Note: the PDK is modified. The flow below ran on IHP SG13G2 with a modified .lib file, in which the cells' delays, pin capacitances and power were randomly rescaled. The results are therefore not those of the original IHP SG13G2. The other PDK files (.lef, .gds, wire RC) are unchanged.

==> src/rtl/fetch_pkg.sv <==
// Shared types and constants for the fetch-to-decode queue.
package fetch_pkg;

  localparam logic [31:0] NOP_INSTR  = 32'h00000013;
  localparam int          FQ_ENTRY_W = 97;

  // Bit offsets of each field inside a packed entry, MSB first: {pc, instr, br_pred, tgt}
  localparam int FQ_TGT_LSB   = 0;
  localparam int FQ_BRP_BIT   = 32;
  localparam int FQ_INSTR_LSB = 33;
  localparam int FQ_PC_LSB    = 65;

  typedef struct packed {
    logic [31:0] pc;
    logic [31:0] instr;
    logic        br_pred;
    logic [31:0] tgt;
  } fq_entry_t;

endpackage

==> src/rtl/fetch_queue_ram.sv <==
// Entry storage: one write port, one asynchronous read port, contents not reset.
module fetch_queue_ram
  import fetch_pkg::*;
#(
  parameter int DEPTH = 4
) (
  input  logic                     clk,
  input  logic                     we,
  input  logic [$clog2(DEPTH)-1:0] waddr,
  input  fq_entry_t                wdata,
  input  logic [$clog2(DEPTH)-1:0] raddr,
  output fq_entry_t                rdata
);

  fq_entry_t mem [DEPTH];

  always_ff @(posedge clk) begin
    if (we) mem[waddr] <= wdata;
  end

  assign rdata = mem[raddr];

endmodule

==> src/rtl/fetch_queue.sv <==
// Show-ahead fetch queue: pointers, occupancy, single-cycle flush and head muxing.
module fetch_queue
  import fetch_pkg::*;
#(
  parameter int DEPTH = 4
) (
  input  logic                     clk,
  input  logic                     reset_n,
  input  logic                     push_valid_i,
  input  logic [31:0]              pc_i,
  input  logic [31:0]              instruction_i,
  input  logic                     br_pred_i,
  input  logic [31:0]              new_pc_pred_i,
  output logic                     full_o,
  input  logic                     pop_i,
  input  logic                     flush_i,
  output logic                     valid_o,
  output logic [31:0]              pc_o,
  output logic [31:0]              instruction_o,
  output logic                     br_pred_o,
  output logic [31:0]              new_pc_pred_o,
  output logic [$clog2(DEPTH):0]   count_o
);

  localparam int PW = $clog2(DEPTH);
  localparam int CW = PW + 1;
  localparam logic [CW-1:0] FULL_CNT = CW'(DEPTH);

  logic [PW-1:0] rd_ptr, wr_ptr;
  logic [CW-1:0] count;
  logic          push_ok, pop_ok;
  fq_entry_t     wr_entry, head;

  // full/valid come only from the registered count, so decode stall logic
  // feeding pop_i can never loop back into full_o.
  assign full_o  = (count == FULL_CNT);
  assign valid_o = (count != '0);
  assign push_ok = push_valid_i && !full_o && !flush_i;
  assign pop_ok  = pop_i && valid_o && !flush_i;
  assign count_o = count;

  assign wr_entry = '{pc: pc_i, instr: instruction_i, br_pred: br_pred_i, tgt: new_pc_pred_i};

  fetch_queue_ram #(.DEPTH(DEPTH)) u_ram (
    .clk   (clk),
    .we    (push_ok),
    .waddr (wr_ptr),
    .wdata (wr_entry),
    .raddr (rd_ptr),
    .rdata (head)
  );

  always_ff @(posedge clk or negedge reset_n) begin
    if (!reset_n) begin
      rd_ptr <= '0;
      wr_ptr <= '0;
      count  <= '0;
    end else if (flush_i) begin
      rd_ptr <= '0;
      wr_ptr <= '0;
      count  <= '0;
    end else begin
      if (push_ok) wr_ptr <= wr_ptr + PW'(1);
      if (pop_ok)  rd_ptr <= rd_ptr + PW'(1);
      case ({push_ok, pop_ok})
        2'b10:   count <= count + CW'(1);
        2'b01:   count <= count - CW'(1);
        default: count <= count;
      endcase
    end
  end

  // Empty queue presents a NOP so decode never sees stale storage.
  always_comb begin
    pc_o          = '0;
    instruction_o = NOP_INSTR;
    br_pred_o     = 1'b0;
    new_pc_pred_o = '0;
    if (valid_o) begin
      pc_o          = head.pc;
      instruction_o = head.instr;
      br_pred_o     = head.br_pred;
      new_pc_pred_o = head.tgt;
    end
  end

endmodule

==> config.mk <==
export PLATFORM = ihp-sg13g2
export DESIGN_NAME = fetch_queue
export DESIGN_NICKNAME = d
export VERILOG_FILES = /design/src/rtl/fetch_pkg.sv /design/src/rtl/fetch_queue_ram.sv /design/src/rtl/fetch_queue.sv
export SDC_FILE = /design/constraint.sdc
export NUM_CORES = 1
export LEC_CHECK = 0
export BUFFER_PORTS_ARGS = -buffer_cell sg13g2_buf_2
export CAP_MARGIN = 20
export CORE_ASPECT_RATIO = 0.8
export CORE_UTILIZATION = 30
export CTS_CLUSTER_DIAMETER = 30
export CTS_CLUSTER_SIZE = 8
export DETAILED_ROUTE_END_ITERATION = 10
export LIB_FILES = /design/modified/sg13g2_stdcell_typ_1p20V_25C.lib
export PLACE_DENSITY = 0.45
export SETUP_SLACK_MARGIN = 0.1
export SYNTH_ARGS = -nofsm -noshare
export SYNTH_HDL_FRONTEND = slang
export SYNTH_HIERARCHICAL = 1
export SYNTH_SLANG_ARGS = --single-unit
==> constraint.sdc <==
create_clock -name clk -period 1.1 [get_ports clk]
set_input_delay 0.11 -clock clk [delete_from_list [all_inputs] [get_ports clk]]
set_output_delay 0.11 -clock clk [all_outputs]
set_load 0.005 [all_outputs]
==> ihp-sg13g2_excerpts/config.mk <==
# From ihp-sg13g2/config.mk (excerpt)
# The design's config.mk overrides what is set with ?=.
export DONT_USE_CELLS += \
sg13g2_lgcp_1 \
sg13g2_sighold \
sg13g2_slgcp_1 \
sg13g2_dfrbp_2
export CORE_MARGIN ?= 17.5
export PLACE_DENSITY ?= 0.65
export MIN_ROUTING_LAYER    ?= Metal2
export MAX_ROUTING_LAYER    ?= Metal5
==> ihp-sg13g2_excerpts/tech.lef <==
# From ihp-sg13g2/lef/sg13g2_tech.lef (excerpt)
LAYER Metal2
  TYPE ROUTING ;
  DIRECTION VERTICAL ;
  PITCH 0.48 ;
  WIDTH 0.20 ;
END Metal2
LAYER Metal3
  TYPE ROUTING ;
  DIRECTION HORIZONTAL ;
  PITCH 0.42 ;
  WIDTH 0.20 ;
END Metal3
LAYER Metal4
  TYPE ROUTING ;
  DIRECTION VERTICAL ;
  PITCH 0.48 ;
  WIDTH 0.20 ;
END Metal4
LAYER Metal5
  TYPE ROUTING ;
  DIRECTION HORIZONTAL ;
  PITCH 0.42 ;
  WIDTH 0.20 ;
END Metal5
# From ihp-sg13g2/lef/sg13g2_stdcell.lef (excerpt)
SITE CoreSite
  CLASS CORE ;
  SIZE 0.48 BY 3.78 ;
END CoreSite
==> ihp-sg13g2_excerpts/setRC.tcl <==
# From ihp-sg13g2/setRC.tcl (excerpt)
# Resistance in kohm and capacitance in pF, per um of wire. Final timing uses extracted values instead.
set_layer_rc -layer Metal2 -resistance 2.53519E-03 -capacitance 1.69121E-04
set_layer_rc -layer Metal3 -resistance 1.54329E-03 -capacitance 1.82832E-04
set_layer_rc -layer Metal4 -resistance 6.31424E-04 -capacitance 1.66454E-04
set_layer_rc -layer Metal5 -resistance 6.84051E-04 -capacitance 8.57431E-05
set_wire_rc -signal -resistance 2.07259E-03 -capacitance 1.73072E-04
set_wire_rc -clock -resistance 2.48603E-03 -capacitance 1.44812E-04
==> ihp-sg13g2_excerpts/modified/cells.lib <==
/* Modified .lib (not the original IHP SG13G2 values) */
/* Excerpt of the modified library that the flow read. Cells: for some kinds of gate, the type with
   the most instances after synthesis. Some cells of the worst setup path after layout are included.
   Delay tables are given for some arcs of that path, cut to the rows and columns near its slews and
   loads. Of an arc's conditions, only those that set its delay on the path are kept. The other
   tables are samples, cut to their first index points. Other cells, attributes and tables are
   omitted. */
/* /design/modified/sg13g2_stdcell_typ_1p20V_25C.lib (modified) */
library (sg13g2_stdcell_typ_1p20V_25C) {
  delay_model : table_lookup;
  capacitive_load_unit (1,pf);
  leakage_power_unit : "1pW";
  time_unit : "1ns";
  voltage_unit : "1V";
  nom_voltage : 1.2;
  power_lut_template (POWER_7x7ds1) {
    variable_1 : input_transition_time;
    variable_2 : total_output_net_capacitance;
  }
  lu_table_template (TIMING_DELAY_7x7ds1) {
    variable_1 : input_net_transition;
    variable_2 : total_output_net_capacitance;
  }
  power_lut_template (passive_POWER_7x1ds1) {
    variable_1 : input_transition_time;
  }
  cell (sg13g2_a21oi_1) {
    area : 9.072;
    cell_leakage_power : 154.544;
    pin (Y) {
      direction : "output";
      function : "!((A1*A2)+B1)";
      timing () {
        related_pin : "A1";
        timing_sense : negative_unate;
        timing_type : combinational;
        cell_rise (TIMING_DELAY_7x7ds1) {
          index_1 ("0.0186, 0.0966");
          index_2 ("0.001, 0.0234, 0.039");
          values ( \
            "0.0520703, 0.19836, 0.298297", \
            "0.0806391, 0.23439, 0.334797" \
          );
        }
      }
    }
    pin (A1) {
      direction : "input";
      capacitance : 0.00283308;
    }
    pin (A2) {
      direction : "input";
      capacitance : 0.00286652;
    }
    pin (B1) {
      direction : "input";
      capacitance : 0.00270559;
    }
  }
  cell (sg13g2_and2_1) {
    area : 9.072;
    cell_leakage_power : 246.322;
    pin (X) {
      direction : "output";
      function : "(A*B)";
      timing () {
        related_pin : "A";
        timing_sense : positive_unate;
        timing_type : combinational;
        cell_fall (TIMING_DELAY_7x7ds1) {
          index_1 ("0.0186, 0.0966, 0.174");
          index_2 ("0.001, 0.0234");
          values ( \
            "0.0563805, 0.112298", \
            "0.0899375, 0.147249", \
            "0.110853, 0.169767" \
          );
        }
      }
      internal_power () {
        related_pin : "B";
        rise_power (POWER_7x7ds1) {
          index_1 ("0.0186, 0.0966");
          index_2 ("0.001, 0.0234");
          values ( \
            "0.00460884, 0.00484622", \
            "0.00446344, 0.00467593" \
          );
        }
      }
    }
    pin (A) {
      direction : "input";
      capacitance : 0.00236458;
    }
    pin (B) {
      direction : "input";
      capacitance : 0.00235859;
    }
  }
  cell (sg13g2_buf_2) {
    area : 9.072;
    pin (X) {
      direction : "output";
      function : "A";
      timing () {
        related_pin : "A";
        timing_sense : positive_unate;
        timing_type : combinational;
        cell_fall (TIMING_DELAY_7x7ds1) {
          index_1 ("0.0186, 0.0966");
          index_2 ("0.001, 0.0468, 0.078");
          values ( \
            "0.0628791, 0.126245, 0.162437", \
            "0.100249, 0.164953, 0.201233" \
          );
        }
      }
    }
    pin (A) {
      direction : "input";
      capacitance : 0.00240972;
    }
  }
  cell (sg13g2_buf_4) {
    area : 14.5152;
    cell_leakage_power : 738.805;
    pin (X) {
      direction : "output";
      function : "A";
    }
    pin (A) {
      direction : "input";
      capacitance : 0.00340598;
    }
  }
  cell (sg13g2_buf_8) {
    area : 23.5872;
    pin (X) {
      direction : "output";
      function : "A";
      timing () {
        related_pin : "A";
        timing_sense : positive_unate;
        timing_type : combinational;
        cell_rise (TIMING_DELAY_7x7ds1) {
          index_1 ("0.0966, 0.174");
          index_2 ("0.001, 0.1872");
          values ( \
            "0.0964889, 0.172726", \
            "0.121824, 0.200084" \
          );
        }
      }
    }
    pin (A) {
      direction : "input";
      capacitance : 0.00788052;
    }
  }
  cell (sg13g2_dfrbpq_1) {
    area : 48.9888;
    cell_leakage_power : 581.988;
    pin (Q) {
      direction : "output";
      function : "IQ";
    }
    pin (CLK) {
      direction : "input";
      capacitance : 0.00218805;
      internal_power () {
        rise_power (passive_POWER_7x1ds1) {
          index_1 ("0.0186, 0.0966, 0.174");
          values ( \
            "0.00751182, 0.00724914, 0.00726709" \
          );
        }
      }
    }
    pin (D) {
      direction : "input";
      capacitance : 0.0011215;
    }
    pin (RESET_B) {
      direction : "input";
      capacitance : 0.00401846;
    }
    ff (IQ,IQN) {
      clear : "RESET_B'";
      clocked_on : "CLK";
      next_state : "D";
    }
  }
  cell (sg13g2_dfrbpq_2) {
    area : 50.8032;
    pin (Q) {
      direction : "output";
      function : "IQ";
      timing () {
        related_pin : "CLK";
        timing_sense : non_unate;
        timing_type : rising_edge;
        cell_rise (TIMING_DELAY_7x7ds1) {
          index_1 ("0.0186, 0.0966");
          index_2 ("0.001, 0.0468");
          values ( \
            "0.189251, 0.270347", \
            "0.231682, 0.312767" \
          );
        }
      }
    }
    pin (CLK) {
      direction : "input";
      capacitance : 0.00219546;
    }
    pin (D) {
      direction : "input";
      capacitance : 0.00112439;
    }
    pin (RESET_B) {
      direction : "input";
      capacitance : 0.00405327;
    }
    ff (IQ,IQN) {
      clear : "RESET_B'";
      clocked_on : "CLK";
      next_state : "D";
    }
  }
  cell (sg13g2_inv_2) {
    area : 7.2576;
    cell_leakage_power : 178.858;
    pin (Y) {
      direction : "output";
      function : "!(A)";
      timing () {
        related_pin : "A";
        timing_sense : negative_unate;
        timing_type : combinational;
        cell_rise (TIMING_DELAY_7x7ds1) {
          index_1 ("0.0186, 0.0966, 0.174");
          index_2 ("0.001, 0.0468, 0.078");
          values ( \
            "0.0169877, 0.080087, 0.121172", \
            "0.0319803, 0.12038, 0.163112", \
            "0.0392602, 0.1521, 0.19996" \
          );
        }
      }
    }
    pin (A) {
      direction : "input";
      capacitance : 0.0048804;
    }
  }
  cell (sg13g2_mux2_1) {
    area : 18.144;
    cell_leakage_power : 448.337;
    pin (X) {
      direction : "output";
      function : "(!S*A0)+(S*A1)";
      internal_power () {
        related_pin : "S";
        rise_power (POWER_7x7ds1) {
          index_1 ("0.0186, 0.0966, 0.174");
          index_2 ("0.001, 0.0234");
          values ( \
            "0.00608144, 0.00633644", \
            "0.00602024, 0.00626231", \
            "0.00599933, 0.00619397" \
          );
        }
      }
    }
    pin (A0) {
      direction : "input";
      capacitance : 0.00225225;
    }
    pin (A1) {
      direction : "input";
      capacitance : 0.00233653;
    }
    pin (S) {
      direction : "input";
      capacitance : 0.00409075;
    }
  }
  cell (sg13g2_mux4_1) {
    area : 38.1024;
    pin (X) {
      direction : "output";
      function : "(A0*(!S0*!S1))+(A1*(S0*!S1))+(A2*(!S0*S1))+(A3*(S0*S1))";
      timing () {
        related_pin : "S0";
        timing_sense : negative_unate;
        timing_type : combinational;
        when : "(A2 * !A3 * S1)";
        cell_fall (TIMING_DELAY_7x7ds1) {
          index_1 ("0.0186, 0.0966");
          index_2 ("0.001, 0.0234, 0.039");
          values ( \
            "0.155868, 0.220623, 0.252804", \
            "0.187542, 0.252185, 0.284452" \
          );
        }
      }
    }
    pin (A0) {
      direction : "input";
      capacitance : 0.00225374;
    }
    pin (A1) {
      direction : "input";
      capacitance : 0.00223539;
    }
    pin (A2) {
      direction : "input";
      capacitance : 0.00225265;
    }
    pin (A3) {
      direction : "input";
      capacitance : 0.00230268;
    }
    pin (S0) {
      direction : "input";
      capacitance : 0.00668151;
    }
    pin (S1) {
      direction : "input";
      capacitance : 0.00406462;
    }
  }
  cell (sg13g2_nand2b_1) {
    area : 9.072;
    cell_leakage_power : 227.654;
    pin (Y) {
      direction : "output";
      function : "!(!A_N*B)";
      timing () {
        related_pin : "A_N";
        timing_sense : positive_unate;
        timing_type : combinational;
        cell_rise (TIMING_DELAY_7x7ds1) {
          index_1 ("0.0186, 0.0966, 0.174");
          index_2 ("0.001, 0.0234");
          values ( \
            "0.0447973, 0.101104", \
            "0.0734793, 0.130277", \
            "0.0915685, 0.148886" \
          );
        }
      }
    }
    pin (A_N) {
      direction : "input";
      capacitance : 0.00204038;
    }
    pin (B) {
      direction : "input";
      capacitance : 0.00275309;
    }
  }
  cell (sg13g2_nor2b_1) {
    area : 9.072;
    cell_leakage_power : 149.797;
    pin (Y) {
      direction : "output";
      function : "!(A+!B_N)";
      timing () {
        related_pin : "A";
        timing_sense : negative_unate;
        timing_type : combinational;
        cell_rise (TIMING_DELAY_7x7ds1) {
          index_1 ("0.0186, 0.0966, 0.174");
          index_2 ("0.001, 0.0234");
          values ( \
            "0.0243722, 0.115981", \
            "0.0401953, 0.140318", \
            "0.0487252, 0.163393" \
          );
        }
      }
    }
    pin (A) {
      direction : "input";
      capacitance : 0.00216338;
    }
    pin (B_N) {
      direction : "input";
      capacitance : 0.00167679;
    }
  }
  cell (sg13g2_o21ai_1) {
    area : 9.072;
    cell_leakage_power : 173.497;
    pin (Y) {
      direction : "output";
      function : "!((A1+A2)*B1)";
      timing () {
        related_pin : "A1";
        timing_sense : negative_unate;
        timing_type : combinational;
        cell_rise (TIMING_DELAY_7x7ds1) {
          index_1 ("0.0186, 0.0966");
          index_2 ("0.001, 0.0234");
          values ( \
            "0.0741941, 0.248226", \
            "0.105837, 0.284196" \
          );
        }
      }
    }
    pin (A1) {
      direction : "input";
      capacitance : 0.00273096;
    }
    pin (A2) {
      direction : "input";
      capacitance : 0.00270589;
    }
    pin (B1) {
      direction : "input";
      capacitance : 0.0025998;
    }
  }
  cell (sg13g2_or3_1) {
    area : 12.7008;
    cell_leakage_power : 275.546;
    pin (X) {
      direction : "output";
      function : "(A+B+C)";
      timing () {
        related_pin : "A";
        timing_sense : positive_unate;
        timing_type : combinational;
        cell_rise (TIMING_DELAY_7x7ds1) {
          index_1 ("0.0186, 0.0966, 0.174");
          index_2 ("0.001, 0.0234, 0.039");
          values ( \
            "0.0703665, 0.144095, 0.191739", \
            "0.114932, 0.18909, 0.23669", \
            "0.145231, 0.220579, 0.268138" \
          );
        }
      }
    }
    pin (A) {
      direction : "input";
      capacitance : 0.00186785;
    }
    pin (B) {
      direction : "input";
      capacitance : 0.00181989;
    }
    pin (C) {
      direction : "input";
      capacitance : 0.00173022;
    }
  }
  cell (sg13g2_tiehi) {
    area : 7.2576;
    cell_leakage_power : 84.1958;
    pin (L_HI) {
      direction : "output";
      function : "1";
    }
  }
}
The following results are with the modified .lib, not the original.
# ---- Cells and area after synthesis, for the excerpt's cell types
# cell n total_area_um2
set synth_cell_usage {}
lappend synth_cell_usage {dfrbpq_1 395 19350.6}
lappend synth_cell_usage {mux2_1 390 7076.2}
lappend synth_cell_usage {mux4_1 97 3695.9}
lappend synth_cell_usage {and2_1 96 870.9}
lappend synth_cell_usage {buf_4 38 551.6}
lappend synth_cell_usage {buf_8 17 401.0}
lappend synth_cell_usage {buf_2 15 136.1}
lappend synth_cell_usage {a21oi_1 6 54.4}
lappend synth_cell_usage {nand2b_1 6 54.4}
lappend synth_cell_usage {nor2b_1 6 54.4}
lappend synth_cell_usage {o21ai_1 3 27.2}
lappend synth_cell_usage {inv_2 2 14.5}
lappend synth_cell_usage {or3_1 1 12.7}
lappend synth_cell_usage {tiehi 1 7.3}
lappend synth_cell_usage {{other types (13)} 36 609.6}
lappend synth_cell_usage {{all cells} 1109 32916.8}

# ---- Slew, load and delay along the final worst setup path
# With extracted wires. A load is pins plus wire; the timer also models wire resistance, so a delay can differ from the table's value at that load.
dict set report layout_path_start {
  path_kind {reg-to-output}
  launch_clock_arrival_ns 0.3873
}
# cell pins edges input_wire_delay_ns input_slew_ns fanout load_cap_pF cell_delay_ns out_arrival_ns
set layout_arcs {}
lappend layout_arcs {dfrbpq_2 CLK->Q rise->rise 0.0000 0.0182 5 0.0410 0.2596 0.6470}
lappend layout_arcs {buf_8 A->X rise->rise 0.0004 0.1052 7 0.0909 0.1325 0.7799}
lappend layout_arcs {buf_4 A->X rise->rise 0.0026 0.0618 3 0.0307 0.1218 0.9043}
lappend layout_arcs {mux4_1 S0->X rise->fall 0.0002 0.0484 1 0.0179 0.2166 1.1212}
lappend layout_arcs {and2_1 A->X fall->fall 0.0006 0.0690 1 0.0034 0.0843 1.2060}
lappend layout_arcs {buf_2 A->X fall->fall 0.0000 0.0229 1 0.0086 0.0755 1.2815}
dict set report layout_capture {
  t_arrival_ns 1.2816
  required_ns 0.9900
  setup_slack_ns -0.2916
}

The following results are with the modified .lib, not the original.
==> key figures <==
Status
  • Outcome: finished with violations
  • Failing checks: max-fanout violations, negative setup slack

Hold path
  • WHS Endpoint: wr_ptr[0]$_DFFE_PN0P_
  • Worst hold path stage count: 5
  • Hold Crit Class: in2reg
  • Hold_sp: push_valid_i

Global routing
  • Vias in the first global route: 13000
  • GR Overflow Total: 0
  • First-pass GRT wire length: 98110 microns
  • GRT Util Overall: 6.339%
  • Largest net degree at the start of global routing: 17
  • Initial antenna violation count: 0

Detailed routing
  • Vias post-DR: 11300
  • Wire length per cell: 29.94 microns
  • Antenna-violating nets left: 0
  • 1st-iter DRT viols: 282
  • Router iterations before antenna repair: 4
  • Via density: 5.179
  • Drc violations: 0
  • DRT Wirelength: 65300 microns

Critical path
  • CP startpoint kind: register
  • Worst reg2reg path depth: 9
  • Crit Reg-Reg Endpoint: u_ram/mem[3][95]$_DFFE_PP_
  • R2R Path Start: count_o[0]$_DFFE_PN0P_
  • Critical path peak fanout: 7
  • WP data arrival: 1.28 ns
  • Setup slack, reg-to-reg: -0.11 ns
  • WP data required: 0.99 ns
  • Crit path kind: reg2out
  • Critical Path Sink Type: output port

Floorplan
  • DIE HEIGHT: 331.3 microns
  • Core Region: 109100 sq um
  • Rows: 78
  • Die width: 405.3 microns
  • Initial Util: 30.17%
  • I/O pin cnt: 204
  • Die area: 134300 sq um
  • Tap Cells: 0

Placement
  • RePlAce Congestion: 0.4765
  • Post-DP Area: 38570 sq um
  • Cells after DPL: 1778
  • DP HPWL: 46350 microns
  • PortBufs: 203

Synth
  • Yosys warning count: 4
  • Count of different cell masters after synthesis: 27
  • Sequential area share after synthesis: 58.79%
  • FF+latch count, synth: 395
  • Top FF cell, synth: dfrbpq_1
  • Mapped Cells: 1109
  • Post-synthesis cell area: 32920 sq um
  • Syn Area/Cell: 29.68 sq um

STA
  • Period minus WS final: 1.392 ns
  • PnR worst setup slack: -0.2916 ns
  • Final period util: 126.5%
  • Headroom to the max-slew limit: 93.38%
  • Final setup fails: 464
  • Clock Skew: 0.008511 ns
  • Max Freq: 0.7186 GHz
  • Worst-margin pin slew: 0.1660 ns
  • Setup TNS: -49.35 ns
  • Max-slew violation count: 0
  • Fin Hold WS: 0.07002 ns
  • RSZ-0062 raised after global routing: true
  • Max-fanout violation count: 1
  • Final hold viol count: 0

Clock network
  • Num CTS Buffers: 177
  • H-tree Lvls: 5
  • Max Buffers Root-to-Sink: 4
  • Num Clock Sinks: 395
  • Worst-path clk slew: 0.02 ns
  • CTS root buf: buf_16
  • Worst skew pair latency: 0.39 ns
  • CTS tree: built

Final layout
  • Antenna Diode Count: 0
  • Layout net count: 2209
  • Core Util, Final: 48.41%
  • Fillers: 5817
  • Area Overhead vs Synth: 60.48%
  • Fin area: 52820 sq um
  • Number of standard cells in the final layout excluding fillers: 2181
  • Share of layout cells above drive strength 1: 29.67%

Power and ir drop
  • Leak pwr: 6369 nW
  • PD cells: 942.7 nW/um^2
  • Peak VDD IR: 11.16 mV

Run
  • Max-Cap Viols: 0
## flip-flops by register name, indices dropped and copies added (netlist names)
signal     flops
count_o        3
wr_ptr         2
u_ram/mem    388
rd_ptr         2
## worst max path at each step
stage	from	to	slack, ns	cells past startpoint
after floorplan	count_o[0]$_DFFE_PN0P_	u_ram/mem[1][66]$_DFFE_PP_	0.04	10
after CTS	rd_ptr[0]$_DFFE_PN0P_	new_pc_pred_o[2]	-0.37	5
after detailed placement	count_o[1]$_DFFE_PN0P_	u_ram/mem[1][21]$_DFFE_PP_	-0.03	9
final	rd_ptr[0]$_DFFE_PN0P_	instruction_o[29]	-0.29	5
after global routing	rd_ptr[0]$_DFFE_PN0P_	new_pc_pred_o[2]	-0.42	5
after global placement	count_o[1]$_DFFE_PN0P_	u_ram/mem[1][15]$_DFFE_PP_	-0.03	9
## cell usage after synthesis (4+ instances only)
cell type / instances / share of area, %
nor2_1: 5 / 0.11
buf_4: 38 / 1.7
buf_2: 15 / 0.41
a21oi_1: 6 / 0.17
dfrbpq_1: 395 / 59
nand2b_1: 6 / 0.17
nor2b_1: 6 / 0.17
and2_1: 96 / 2.6
buf_8: 17 / 1.2
buf_16: 7 / 0.96
mux2_1: 390 / 21
mux4_1: 97 / 11
nand2_1: 4 / 0.088
## kinds of logic after synthesis
group	after synthesis	synth area share (%)
AO/OA/AOI/OAI	12	0.3748
buffers and inverters	85	4.448
flip-flops	395	58.79
multiplexers	487	32.73
other	1	0.02205
AND/OR/NAND/NOR	129	3.643
## worst max-delay path, stage by stage, from the launching register on
cell and delay [ns]:
dfrbpq_2 0.26, buf_8 0.13, buf_4 0.12, mux4_1 0.22
and2_1 0.08, buf_2 0.08
## area by class of cell
class	count	area, sq um	area share, %
flip-flops and latches	395	19360	36.65
multi-input cells	628	12110	22.93
clock buffers	222	8491	16.07
tie cells	388	2816	5.331
clock inverters	31	225.0	0.4259
inverters	5	36.29	0.06870
repair buffers	512	9787	18.53
## layer usage
| metal | up-vias | wire length (microns) | global-route usage (%) | share of wire (%) |
|---|---|---|---|---|
| Metal3 | 21 | 28570 | 10.37 | 44 |
| Metal5 | - | 0 | 0 | 0 |
| Metal2 | 5030 | 36600 | 15.43 | 56 |
| Metal4 | 0 | 119 | 0 | 0.18 |
| Metal1 | 6245 | - | - | - |
## cell usage in the layout, fill, tap and decap left out, drive strengths merged
cell	synthesis	layout
tiehi	1	388
mux2	390	390
and2	96	96
dfrbpq	395	395
and4	2	2
nor4	1	1
nand2b	6	6
mux4	97	97
nand3	3	3
or3	1	1
a221oi	2	2
o21ai	3	3
nand2	4	4
nor2	5	5
nor3	3	3
dlygate4sd3	0	99
nor2b	6	6
inv	5	36
a21oi	6	6
nand3b	2	2
a21o	1	1
buf	80	635
## where the power goes
group	internal [W]	total (W)	switching [W]
Clock	0.0205	0.0274	0.00692
Combinational	0.00303	0.00469	0.00166
Sequential	0.0166	0.0177	0.00110
Total	0.0401	0.0498	0.00967
## stage by stage
stage / power, W / setup WS [ns]
after floorplan: 0.02005 / 0.03629
final: 0.04980 / -0.2916
after global routing: 0.05183 / -0.4216
after global placement: 0.02178 / -0.02768
after CTS: 0.05014 / -0.3681
after detailed placement: 0.02181 / -0.02909
## timing repair
item / in CTS / in global routing
pin swaps: 11 / 7
endpoints found under the setup margin: 466 / 489
hold endpoints to repair: 396 / 0
gates resized for setup: 221 / 44
hold buffers: 99 / 0
setup buffers: 32 / 19
No activity file was read; power rests on OpenSTA's default activity.
